<file path="src/rtl/ssm_pkg.sv">
// ssm_pkg: scheduler state encoding and derived-width helpers
package ssm_pkg;

    typedef enum logic [2:0] {IDLE, PULSE, WAIT, WRITE, NEXT, FIN} state_e;

    // index width that never collapses to zero bits for single-tile axes
    function automatic int clog2_min1(input int n);
        return (n <= 2) ? 1 : $clog2(n);
    endfunction

endpackage

</file>
<file path="src/rtl/ssm_tile_addr_gen.sv">
// ssm_tile_addr_gen: tile row/column counters and flat write-back base address
module ssm_tile_addr_gen import ssm_pkg::*; #(
    parameter int H = 24,
    parameter int P = 64,
    parameter int H_TILE = 1,
    parameter int P_TILE = 1,
    localparam int NUM_TILE_H = H / H_TILE,
    localparam int NUM_TILE_P = P / P_TILE,
    localparam int HW = clog2_min1(NUM_TILE_H),
    localparam int PW = clog2_min1(NUM_TILE_P),
    localparam int AW = $clog2(H * P)
) (
    input  logic          clk,
    input  logic          rst,
    input  logic          clr,
    input  logic          adv,
    output logic [HW-1:0] h_idx,
    output logic [PW-1:0] p_idx,
    output logic [AW-1:0] wb_base,
    output logic          last
);

    logic [HW-1:0] h_idx_q, h_idx_d;
    logic [PW-1:0] p_idx_q, p_idx_d;
    logic          p_wrap, h_wrap;

    // column advances first; row only steps on column wrap and holds on the final tile
    always_comb begin
        p_wrap  = p_idx_q == PW'(NUM_TILE_P - 1);
        h_wrap  = h_idx_q == HW'(NUM_TILE_H - 1);
        p_idx_d = clr ? '0 : !adv ? p_idx_q : p_wrap ? '0 : p_idx_q + 1'b1;
        h_idx_d = clr ? '0 : (adv && p_wrap && !h_wrap) ? h_idx_q + 1'b1 : h_idx_q;
    end

    // index registers
    always_ff @(posedge clk or posedge rst) begin
        if (rst) begin
            h_idx_q <= '0;
            p_idx_q <= '0;
        end else begin
            h_idx_q <= h_idx_d;
            p_idx_q <= p_idx_d;
        end
    end

    assign h_idx   = h_idx_q;
    assign p_idx   = p_idx_q;
    assign last    = p_wrap && h_wrap;
    assign wb_base = AW'(h_idx_q) * AW'(H_TILE * P) + AW'(p_idx_q) * AW'(P_TILE);

endmodule

</file>
<file path="src/rtl/ssm_tile_scheduler.sv">
// ssm_tile_scheduler: sweeps H x P in tiles, handshaking each tile with the datapath
// Optional watchdog on tile_done enabled by defining SSM_TILE_TIMEOUT_EN.
module ssm_tile_scheduler import ssm_pkg::*; #(
    parameter int H = 24,
    parameter int P = 64,
    parameter int H_TILE = 1,
    parameter int P_TILE = 1,
    parameter int TIMEOUT = 4096,
    localparam int NUM_TILE_H = H / H_TILE,
    localparam int NUM_TILE_P = P / P_TILE,
    localparam int HW = clog2_min1(NUM_TILE_H),
    localparam int PW = clog2_min1(NUM_TILE_P),
    localparam int AW = $clog2(H * P),
    localparam int TW = $clog2(NUM_TILE_H * NUM_TILE_P + 1)
) (
    input  logic          clk,
    input  logic          rst,
    input  logic          start,
    input  logic          abort,
    input  logic          tile_done,
    output logic          tile_start,
    output logic [HW-1:0] h_idx,
    output logic [PW-1:0] p_idx,
    output logic          wb_en,
    output logic [AW-1:0] wb_base,
    output logic [TW-1:0] tile_cnt,
    output logic          busy,
    output logic          done,
    output logic          err_timeout
);

    if (H % H_TILE != 0 || P % P_TILE != 0 || TIMEOUT < 1) begin : g_bad_cfg
        $fatal(1, "ssm_tile_scheduler: H_TILE/P_TILE must divide H/P and TIMEOUT must be positive");
    end

    state_e        state_q, state_d;
    logic [TW-1:0] tile_cnt_q, tile_cnt_d;
    logic          go, adv, last, timeout_hit;

    assign go  = state_q == IDLE && start && !abort;
    assign adv = state_q == NEXT && !abort;

    // next state and tile counter; abort overrides everything outside IDLE
    always_comb begin
        state_d    = state_q;
        tile_cnt_d = go ? '0 : tile_cnt_q;
        unique case (state_q)
            IDLE:    state_d = go ? PULSE : IDLE;
            PULSE:   state_d = WAIT;
            WAIT:    state_d = tile_done ? WRITE : timeout_hit ? IDLE : WAIT;
            WRITE:   begin
                state_d    = NEXT;
                tile_cnt_d = tile_cnt_q + 1'b1;
            end
            NEXT:    state_d = last ? FIN : PULSE;
            FIN:     state_d = IDLE;
            default: state_d = IDLE;
        endcase
        if (abort && state_q != IDLE) begin
            state_d    = IDLE;
            tile_cnt_d = tile_cnt_q;
        end
    end

    // state and tile counter registers
    always_ff @(posedge clk or posedge rst) begin
        if (rst) begin
            state_q    <= IDLE;
            tile_cnt_q <= '0;
        end else begin
            state_q    <= state_d;
            tile_cnt_q <= tile_cnt_d;
        end
    end

`ifdef SSM_TILE_TIMEOUT_EN
    localparam int CW = clog2_min1(TIMEOUT);
    logic [CW-1:0] wait_cnt_q, wait_cnt_d;
    logic          err_timeout_q, err_timeout_d;

    // wait counter is zero outside WAIT, so it restarts on every WAIT entry
    always_comb begin
        wait_cnt_d    = state_q == WAIT ? wait_cnt_q + 1'b1 : '0;
        timeout_hit   = state_q == WAIT && wait_cnt_q == CW'(TIMEOUT - 1) && !tile_done && !abort;
        err_timeout_d = go ? 1'b0 : timeout_hit ? 1'b1 : err_timeout_q;
    end

    // watchdog registers; the error flag is sticky until an accepted start
    always_ff @(posedge clk or posedge rst) begin
        if (rst) begin
            wait_cnt_q    <= '0;
            err_timeout_q <= 1'b0;
        end else begin
            wait_cnt_q    <= wait_cnt_d;
            err_timeout_q <= err_timeout_d;
        end
    end

    assign err_timeout = err_timeout_q;
`else
    assign timeout_hit = 1'b0;
    assign err_timeout = 1'b0;
`endif

    ssm_tile_addr_gen #(
        .H      (H),
        .P      (P),
        .H_TILE (H_TILE),
        .P_TILE (P_TILE)
    ) u_addr_gen (
        .clk     (clk),
        .rst     (rst),
        .clr     (go),
        .adv     (adv),
        .h_idx   (h_idx),
        .p_idx   (p_idx),
        .wb_base (wb_base),
        .last    (last)
    );

    assign tile_start = state_q == PULSE;
    assign wb_en      = state_q == WRITE;
    assign done       = state_q == FIN;
    assign busy       = state_q != IDLE;
    assign tile_cnt   = tile_cnt_q;

endmodule

</file>
<file path="config.mk">
export PLATFORM = ihp-sg13g2
export DESIGN_NAME = ssm_tile_scheduler
export DESIGN_NICKNAME = d
export VERILOG_FILES = /design/src/rtl/ssm_pkg.sv /design/src/rtl/ssm_tile_addr_gen.sv /design/src/rtl/ssm_tile_scheduler.sv
export SDC_FILE = /design/constraint.sdc
export NUM_CORES = 1
export LEC_CHECK = 0
export ABC_CLOCK_PERIOD_IN_PS = 3100
export CAP_MARGIN = 15
export CORE_MARGIN = 18
export CORE_UTILIZATION = 26
export CTS_CLUSTER_SIZE = 6
export DETAILED_ROUTE_END_ITERATION = 8
export DONT_BUFFER_PORTS = 1
export PLACE_DENSITY = 0.43
export SLEW_MARGIN = 20
export SYNTH_ARGS = -nofsm -noshare
export SYNTH_HDL_FRONTEND = slang
export SYNTH_SLANG_ARGS = --single-unit
</file>
<file path="constraint.sdc">
create_clock -name clk -period 3.1 [get_ports clk]
set_input_delay 0.93 -clock clk [delete_from_list [all_inputs] [get_ports clk]]
set_output_delay 0.93 -clock clk [all_outputs]
set_load 0.03 [all_outputs]
</file>
==> results.txt, run 1 <==
largest net degree at the start of global routing: 9
max-fanout violation count: 0
setup slack at placement: 1.25 ns
Peak VDD IR: 0.648 mV
critical path's slowest cell: dfrbpq_1
worst-path cell chain: buf_1 > and2_1 > and2_1
most used cell, CP: and2_1
routed len/inst: 29.9 um
post-DR vias/cell: 6.73
startpoint types: flop
Pins Over Slew Limit: 0
antenna violations before repair: 0
Metal4 wire length: 15 um
Post-synth top cells: dfrbpq_1, nor2_1, buf_1
Area contributors post-synth: dfrbpq_1, nor2_1, mux2_1
Antenna Nets Post-Route: 0
Total GRT Usage: 3.89%
Crit Path Class: flop to output port
fillers: 686
postcts setup bufs: 0
Num CTS Buffers: 5
Final Cell Area: 2600 sq um
Endpoint, Worst Hold: state_q[0]$_DFF_PP0_
dpl cell area: 2510 sq um
Power Dens Cells: 252 nW/um^2
power consumption: 0.656 mW
count leader, synth: dfrbpq_1
n_taps: 0
Worst path max stage delay: 0.23 ns
clk sink count: 25
PortBufs: 0
number of cells on the worst hold path: 1
syn_nets: 170
initial DRC count: 49
detailed placement HPWL: 3660 um
endpoints failing setup: 0
Placer Congestion: 0.475
wire length on Metal3: 2180 um
Main synth FF type: dfrbpq_1
I/O pin count: 43
RR Endpoint: tile_cnt[9]$_DFFE_PP0P_
CP required: 2.17 ns
post-route minimum period: 1.87 ns
die width: 136 um
worst hold path startpoint: state_q[0]$_DFF_PP0_
final WL: 4900 um
ratio of cells with drive above 1 in the final layout: 4.88%
DRC: 0
die height: 136 um
warnings from Yosys: 1
Layout Cells excl Fill: 164
Pre-antenna DRT Iters: 3
Initial Utilization: 26.6%
syn avg cell area: 15.8 sq um
Synth area leader: dfrbpq_1
Tightest Pin Transition: 0.443 ns
worst-path fanout max: 5
# H-tree levels: 2
Cells after DPL: 156
# diodes: 0
Max-Cap Viols: 0
Pleak: 455 nW
Syn Inst Count: 165
Fin. Hold Viols: 0
share of the synthesized area in the top cell type: 46.9%
clock skew: 0.00553 ns
Final period util: 60.4%
Synth Cell Area: 2610 sq um
Nets: 168
setup ws final: 1.23 ns
register bit total from synthesis: 25
die footprint: 18600 sq um
Core Area: 9810 sq um
max_slew headroom: 82.3%
Root Driver: buf_4
Metal2 WL: 2700 um
clock latency at the later pin of the worst-skew pair: 0.20 ns
min-delay worst type: flop to flop
total gr overflow: 0
TritonCTS clock tree: done
vias in the first global route: 1136
register area share after synthesis: 46.9%
CP arrival: 0.94 ns
Reg2Reg Depth: 6
Max Fclk: 534 MHz
P&R area growth vs syn: -0.417%
status: complete, no violations
Setup Total Neg Slack: 0 ns
first-pass GRT wire length: 7830 um
Clock Path Buffers: 2
RSZ-0062 raised after global routing: false
CP Capture Type: output port
Post-CTS Hold Buffers: 0
worst reg2reg path startpoint: state_q[1]$_DFF_PP0_
clock transition at the registers of the reported paths: 0.05 ns
Via Count: 1104
placement row count: 26
flop-to-flop setup slack: 1.69 ns
Post-CTS Resized: 0
Unique masters post-synth: 31
## where the power goes
part	total [mW]	switching (mW)	internal (mW)
logic	0.0459	0.0329	0.0131
registers	0.471	0.0229	0.448
clock network	0.139	0.0761	0.0627
## per-stage QoR
stage / hold slack (ns) / utilization [%]
2_1_floorplan: 0.319 / -
3_3_place_gp: 0.344 / 25.6
3_5_place_dp: 0.352 / 25.6
4_1_cts: 0.368 / 26.5
5_1_grt: 0.388 / 26.5
6_report: 0.363 / 26.5
## routing by layer
| metal | GRT usage [%] | up-vias | share of wire, % |
|---|---|---|---|
| Metal1 | - | 570 | - |
| Metal2 | 9.73 | 530 | 55 |
| Metal3 | 6.21 | 4 | 45 |
| Metal4 | 0.0255 | 0 | 0.31 |
| Metal5 | 0 | - | 0 |
## worst max path at each step
stage | from | endpoint | slack [ns]
4_1_cts | state_q[1]$_DFF_PP0_ | wb_en | 1.21
5_1_grt | state_q[1]$_DFF_PP0_ | wb_en | 1.14
6_report | state_q[1]$_DFF_PP0_ | wb_en | 1.23
3_5_place_dp | abort | u_addr_gen.h_idx[0]$_DFFE_PP0P_ | 1.25
2_1_floorplan | abort | tile_cnt[10]$_DFFE_PP0P_ | 1.40
3_3_place_gp | abort | u_addr_gen.h_idx[0]$_DFFE_PP0P_ | 1.29
## logic make-up (layout without fill, tap and decap cells)
kind of cell / after synthesis / count (layout) / share of synthesized area [%]
AOI/OAI and AO/OA: 17 / 17 / 6.25
xor gates and xnor gates: 8 / 8 / 4.45
buffers and inverters: 27 / 26 / 8.20
DFF: 25 / 25 / 46.9
muxes: 6 / 6 / 4.17
other: 1 / 1 / 0.278
and+or+nand+nor: 81 / 81 / 29.7
## registers in the layout, summed over array words and instances, names as in the netlist
signal            count
u_addr_gen.p_idx      6
state_q               3
tile_cnt             11
u_addr_gen.h_idx      5
## layout make-up
class | instances | area, sq um | share of cell area [%]
Clock buffer | 5 | 72.6 | 2.79
Timing Repair Buffer | 9 | 65.3 | 2.51
Sequential cell | 25 | 1220 | 47.1
Inverter | 9 | 49.0 | 1.88
Clock inverter | 3 | 16.3 | 0.628
Tie cell | 1 | 7.26 | 0.279
Multi-Input combinational cell | 112 | 1160 | 44.8
## worst max-delay path, delay by kind of cell, from the launching register on
kind,cells,cell delay (ns)
and+or+nand+nor,2,0.38
DFF,1,0.23
buffers and inverters,1,0.14
## cells in the final DEF, fill, tap and decap left out, types with 2 or more instances in the layout
cell type  instances
inv_1             12
nand3_1            5
nor4_1             4
nand4_1            9
dfrbpq_1          25
mux2_1             6
xor2_1             7
a21oi_1            9
or3_1              4
and2_1             6
nor2b_1            7
and3_1             4
nand2b_1           2
nor2_1            19
o21ai_1            6
buf_4              5
buf_1              9
and4_1             2
nor3_1             7
nand2_1            7
Power figures use the tool's default switching activity.
==> inputs of run 2 (changes only) <==
--- a/config.mk
+++ b/config.mk
@@ -5,7 +5,7 @@
 export SDC_FILE = /design/constraint.sdc
 export NUM_CORES = 1
 export LEC_CHECK = 0
-export ABC_CLOCK_PERIOD_IN_PS = 3100
+export ABC_CLOCK_PERIOD_IN_PS = 1800
 export CAP_MARGIN = 15
 export CORE_MARGIN = 18
 export CORE_UTILIZATION = 26
==> constraint.sdc (replaced) <==
create_clock -name clk -period 1.8 [get_ports clk]
set_input_delay 0.54 -clock clk [delete_from_list [all_inputs] [get_ports clk]]
set_output_delay 0.54 -clock clk [all_outputs]
set_load 0.03 [all_outputs]
==> run 2 against run 1 <==
Net effect:
- die area is the same
- setup slack lost 0.88 ns
- sequential share of layout area shrank 1.0 points
- utilization grew 0.59 points
- hold slack gained 0.0028 ns
- first-iteration DRC count shrank 8.2%
- combinational power grew 90%
- via count grew 3.1%
- critical path type unchanged
- largest cell class unchanged
==> results.txt, run 2 (synthesis results as in run 1) <==
status: complete, no violations
Root Driver: buf_4
final WL: 4860 um (-0.88%)
# diodes: 0 (unchanged)
endpoints failing setup: 0 (unchanged)
TritonCTS clock tree: done
startpoint types: flop
Post-CTS Resized: 0 (unchanged)
Max Fclk: 688 MHz
ratio of cells with drive above 1 in the final layout: 4.65% (-0.23 points)
Power Dens Cells: 422 nW/um^2 (+67%)
CP arrival: 0.91 ns (-0.03 ns)
worst-path fanout max: 6 (+1)
Total GRT Usage: 3.95% (+0.061 points)
clock skew: 0.00210 ns (-0.00344 ns)
Via Count: 1138 (+3.1%)
max_slew headroom: 82.0% (-0.36 points)
detailed placement HPWL: 3830 um (+4.5%)
Core Area: 9810 sq um (unchanged)
max-fanout violation count: 0 (unchanged)
CP required: 1.26 ns (-0.91 ns)
Antenna Nets Post-Route: 0 (unchanged)
Clock Path Buffers: 2 (unchanged)
min-delay worst type: flop to flop
commonest non-fill, non-tap cell in the layout: dfrbpq_1
post-route minimum period: 1.45 ns
Fin. Hold Viols: 0 (unchanged)
RSZ-0062 raised after global routing: false
Nets: 176 (+4.8%)
first-pass GRT wire length: 7860 um (+0.46%)
number of cells on the worst hold path: 2 (+1)
post-DR vias/cell: 6.62 (-1.7%)
die footprint: 18600 sq um (unchanged)
initial DRC count: 45 (-8.2%)
Pleak: 451 nW (-0.84%)
die height: 136 um (unchanged)
Num CTS Buffers: 5 (unchanged)
clock latency at the later pin of the worst-skew pair: 0.19 ns (about the same)
clock transition at the registers of the reported paths: 0.05 ns (about the same)
vias in the first global route: 1126 (-0.88%)
placement row count: 26 (unchanged)
Placer Congestion: 0.474 (-0.29%)
largest net degree at the start of global routing: 9 (unchanged)
die width: 136 um (unchanged)
Tightest Pin Transition: 0.452 ns (+0.00897 ns)
Initial Utilization: 26.6% (unchanged)
postcts setup bufs: 0 (unchanged)
Max-Cap Viols: 0 (unchanged)
routed len/inst: 28.2 um (-5.5%)
n_taps: 0 (unchanged)
Reg2Reg Depth: 4 (-2)
# H-tree levels: 2 (unchanged)
Pre-antenna DRT Iters: 4 (+1)
total gr overflow: 0 (unchanged)
Peak VDD IR: 1.42 mV (+120%)
Crit Path Class: flop to output port
antenna violations before repair: 0 (unchanged)
Post-CTS Hold Buffers: 0 (unchanged)
Setup Total Neg Slack: 0 ns (unchanged)
I/O pin count: 43 (unchanged)
Final period util: 80.8%
Core Util, Final: 27.1% (+0.59 points)
DRC: 0 (unchanged)
clk sink count: 25 (unchanged)
Pins Over Slew Limit: 0 (unchanged)
PortBufs: 0 (unchanged)
CP Capture Type: output port
most frequent cells in the layout: dfrbpq_1, nor2_1, buf_1, inv_1
P&R area growth vs syn: 1.81%
Largest register FFs: 11 (unchanged)
## run 2: worst paths after layout
check,end,slack (ns),from
worst max-delay path,tile_start,0.35,state_q[1]$_DFF_PP0_
worst min-delay path,state_q[1]$_DFF_PP0_,0.37,state_q[1]$_DFF_PP0_
worst max register to register,u_addr_gen.h_idx[2]$_DFFE_PP0P_,0.56,u_addr_gen.p_idx[0]$_DFFE_PP0P_
worst min register to register,state_q[1]$_DFF_PP0_,0.37,state_q[1]$_DFF_PP0_
max in group asynchronous,u_addr_gen.p_idx[2]$_DFFE_PP0P_,0.85,rst
min in group asynchronous,tile_cnt[4]$_DFFE_PP0P_,0.64,rst
## run 2: power breakdown
part           internal (mW)  switching [mW]  total [mW]
clock                  0.108           0.122       0.230
sequential             0.772          0.0319       0.804
combinational         0.0240          0.0635      0.0874
## run 2: routing by layer
metal   routed length [um]  global-route usage [%]  part of all wire, %
Metal2                2560                    9.96                   53
Metal3                2250                    6.27                   46
Metal4                  45                       0                 0.93
Metal5                   0                       0                    0
## run 2: cell type report
| type | instances | area [sq um] |
|---|---|---|
| clock buffer | 5 | 72.6 |
| fill | 688 | 7150 |
| inverter | 9 | 49.0 |
| clock inverter | 3 | 16.3 |
| multi-input combinational | 112 | 1160 |
| tie | 1 | 7.26 |
| timing repair buffer | 17 | 123 |
| sequential | 25 | 1220 |
## run 2: worst max-delay path: stages, from the launching register on
cell and delay (ns):
dfrbpq_1 0.20, buf_1 0.13, nor3_1 0.39
## run 2: metrics by stage
stage | power (mW) | instance area, sq um | worst slack, ns | hold slack (ns) | cells
after floorplan | 0.890 | 2610 | 0.486 | 0.319 | 165
after global placement | 0.903 | 2570 | 0.383 | 0.347 | 164
after detailed placement | 0.904 | 2570 | 0.372 | 0.347 | 164
after CTS | 1.13 | 2660 | 0.327 | 0.363 | 172
after global routing | 1.17 | 2660 | 0.286 | 0.388 | 172
final | 1.12 | 2660 | 0.346 | 0.366 | 172
==> inputs of run 3 (changes only) <==
--- a/config.mk
+++ b/config.mk
@@ -5,14 +5,14 @@
 export SDC_FILE = /design/constraint.sdc
 export NUM_CORES = 1
 export LEC_CHECK = 0
-export ABC_CLOCK_PERIOD_IN_PS = 1800
+export ABC_CLOCK_PERIOD_IN_PS = 1300
 export CAP_MARGIN = 15
 export CORE_MARGIN = 18
 export CORE_UTILIZATION = 26
 export CTS_CLUSTER_SIZE = 6
 export DETAILED_ROUTE_END_ITERATION = 8
 export DONT_BUFFER_PORTS = 1
-export PLACE_DENSITY = 0.43
+export PLACE_DENSITY = 0.44
 export SLEW_MARGIN = 20
 export SYNTH_ARGS = -nofsm -noshare
 export SYNTH_HDL_FRONTEND = slang
==> constraint.sdc (replaced) <==
create_clock -name clk -period 1.3 [get_ports clk]
set_input_delay 0.39 -clock clk [delete_from_list [all_inputs] [get_ports clk]]
set_output_delay 0.39 -clock clk [all_outputs]
set_load 0.03 [all_outputs]
==> run 3 against run 2 <==
Net effect:
- utilization increased by 1.3 points
- die area unchanged
- cell area increased by 4.6%
- critical path type unchanged
- sequential share of layout area decreased by 2.0 points
- hold slack got worse by 0.12 ns
- cell count increased by 9.3%
- first-iteration DRC count increased by 62%
- combinational power increased by 80%
- sequential power increased by 36%
==> results.txt, run 3 (synthesis results as in run 1) <==
sw power: 0.314 mW (+44%)
die footprint: 18600 sq um (unchanged)
fillers: 683 (-0.73%)
switching share of power: 20.0% (+0.56 points)
I/O pin count: 43 (unchanged)
CP arrival: 0.83 ns (-0.08 ns)
final WL: 4970 um (+2.3%)
CP Capture Type: output port
# diodes: 0 (unchanged)
TritonCTS clock tree: done
wire length on Metal3: 2310 um (+2.7%)
clock skew: 0.00590 ns (+0.00380 ns)
DRC: 0 (unchanged)
largest net degree at the start of global routing: 9 (unchanged)
Num CTS Buffers: 5 (unchanged)
Metal2 WL: 2630 um (+2.9%)
P&R area growth vs syn: 6.53%
CP required: 0.91 ns (-0.35 ns)
Initial Utilization: 26.6% (unchanged)
Max Fclk: 817 MHz
commonest non-fill, non-tap cell in the layout: buf_1
Post-CTS Hold Buffers: 0 (unchanged)
Nets: 192 (+9.1%)
die height: 136 um (unchanged)
n_taps: 0 (unchanged)
post-DR vias/cell: 6.22 (-6.0%)
combinational group share of total power: 10.0% (+2.2 points)
placement row count: 26 (unchanged)
max-fanout violation count: 0 (unchanged)
clock latency at the later pin of the worst-skew pair: 0.20 ns (about the same)
postcts setup bufs: 0 (unchanged)
# H-tree levels: 2 (unchanged)
sequential power share: 69.3% (-2.4 points)
Final period util: 94.2%
detailed placement HPWL: 3980 um (+3.9%)
Setup Total Neg Slack: 0 ns (unchanged)
number of cells on the worst hold path: 1 (-1)
Largest register FFs: 11 (unchanged)
Total GRT Usage: 3.89% (-0.061 points)
max_slew headroom: 87.3% (+5.3 points)
Pre-antenna DRT Iters: 4 (unchanged)
Core Area: 9810 sq um (unchanged)
Core Util, Final: 28.3% (+1.3 points)
clk sink count: 25 (unchanged)
Root Driver: buf_4
worst-path fanout max: 7 (+1)
Clock Path Buffers: 2 (unchanged)
Pins Over Slew Limit: 0 (unchanged)
status: complete, no violations
Placer Congestion: 0.481 (+1.4%)
Metal4 wire length: 25 um (-44%)
initial DRC count: 73 (+62%)
startpoint types: flop
routed len/inst: 26.4 um (-6.4%)
Clock Power Share: 20.7% (+0.2 points)
total gr overflow: 0 (unchanged)
RSZ-0062 raised after global routing: false
Antenna Nets Post-Route: 0 (unchanged)
clock transition at the registers of the reported paths: 0.05 ns (about the same)
Crit Path Class: flop to output port
Via Count: 1169 (+2.7%)
Max-Cap Viols: 0 (unchanged)
post-route minimum period: 1.22 ns
first-pass GRT wire length: 7930 um (+0.92%)
antenna violations before repair: 0 (unchanged)
most frequent cells in the layout: buf_1, dfrbpq_1, nor2_1, inv_1
ratio of cells with drive above 1 in the final layout: 6.38% (+1.7 points)
Fin. Hold Viols: 0 (unchanged)
endpoints failing setup: 0 (unchanged)
Reg2Reg Depth: 4 (unchanged)
die width: 136 um (unchanged)
PortBufs: 0 (unchanged)
cell internal pwr: 1.26 mW (+39%)
min-delay worst type: input port to flop
vias in the first global route: 1185 (+5.2%)
Tightest Pin Transition: 0.318 ns (-0.134 ns)
Power Dens Cells: 566 nW/um^2 (+34%)
Pleak: 444 nW (-1.5%)
Peak VDD IR: 2.63 mV (+85%)
==> run 3: changes by cell type in the layout (fill, tap and decap cells not counted) <==
cell   previous run  this run
buf_1            17        29
buf_2             0         4
==> run 3: repair_timing <==
item,4_1_cts,5_1_grt
resized for setup,0,1
setup endpoints to repair,0,1
endpoints found under the hold margin,0,0
==> run 3: layout make-up <==
cell class	instances	area [sq um]	area share, %
clock inverter	3	16.3	0.587
sequential	25	1220	44.0
inverter	9	49.0	1.76
tie	1	7.26	0.261
timing repair buffer	33	247	8.87
multi-input combinational	112	1160	41.9
clock buffer	5	72.6	2.61
==> run 3: worst max-delay path: stages, from the launching register on <==
cell	delay, ns
dfrbpq_1	0.26
and2_1	0.18
and2_1	0.20
==> run 3: power groups by stage <==
stage	combinational, mW	clock, mW	sequential (mW)
after floorplan	0.117	0	1.12
after global placement	0.157	0	1.10
after detailed placement	0.159	0	1.11
after CTS	0.159	0.334	1.09
after global routing	0.175	0.374	1.09
final	0.157	0.326	1.09
==> run 3: through the flow <==
step / cell area, sq um / total power [mW] / std cells / hold WS [ns] / setup WS (ns)
2_1_floorplan: 2610 / 1.23 / 165 / 0.319 / 0.136
3_3_place_gp: 2690 / 1.26 / 180 / 0.338 / 0.142
3_5_place_dp: 2690 / 1.26 / 180 / 0.343 / 0.0696
4_1_cts: 2780 / 1.58 / 188 / 0.240 / 0.0493
5_1_grt: 2780 / 1.64 / 188 / 0.229 / 0.00484
6_report: 2780 / 1.57 / 188 / 0.245 / 0.0756
==> run 3: layer usage <==
metal | share of wire (%) | global-route usage [%]
Metal5 | 0 | 0
Metal4 | 0.50 | 0
Metal3 | 47 | 6.37
Metal2 | 53 | 9.56
==> run 3: worst paths after layout <==
kind | start | to | slack [ns]
worst max register to register | state_q[0]$_DFF_PP0_ | tile_cnt[10]$_DFFE_PP0P_ | 0.15
worst min-delay path | abort | state_q[0]$_DFF_PP0_ | 0.25
min in group asynchronous | rst | state_q[2]$_DFF_PP0_ | 0.46
worst min register to register | tile_cnt[4]$_DFFE_PP0P_ | tile_cnt[4]$_DFFE_PP0P_ | 0.36
worst max-delay path | state_q[0]$_DFF_PP0_ | wb_en | 0.08
max in group asynchronous | rst | tile_cnt[10]$_DFFE_PP0P_ | 0.60
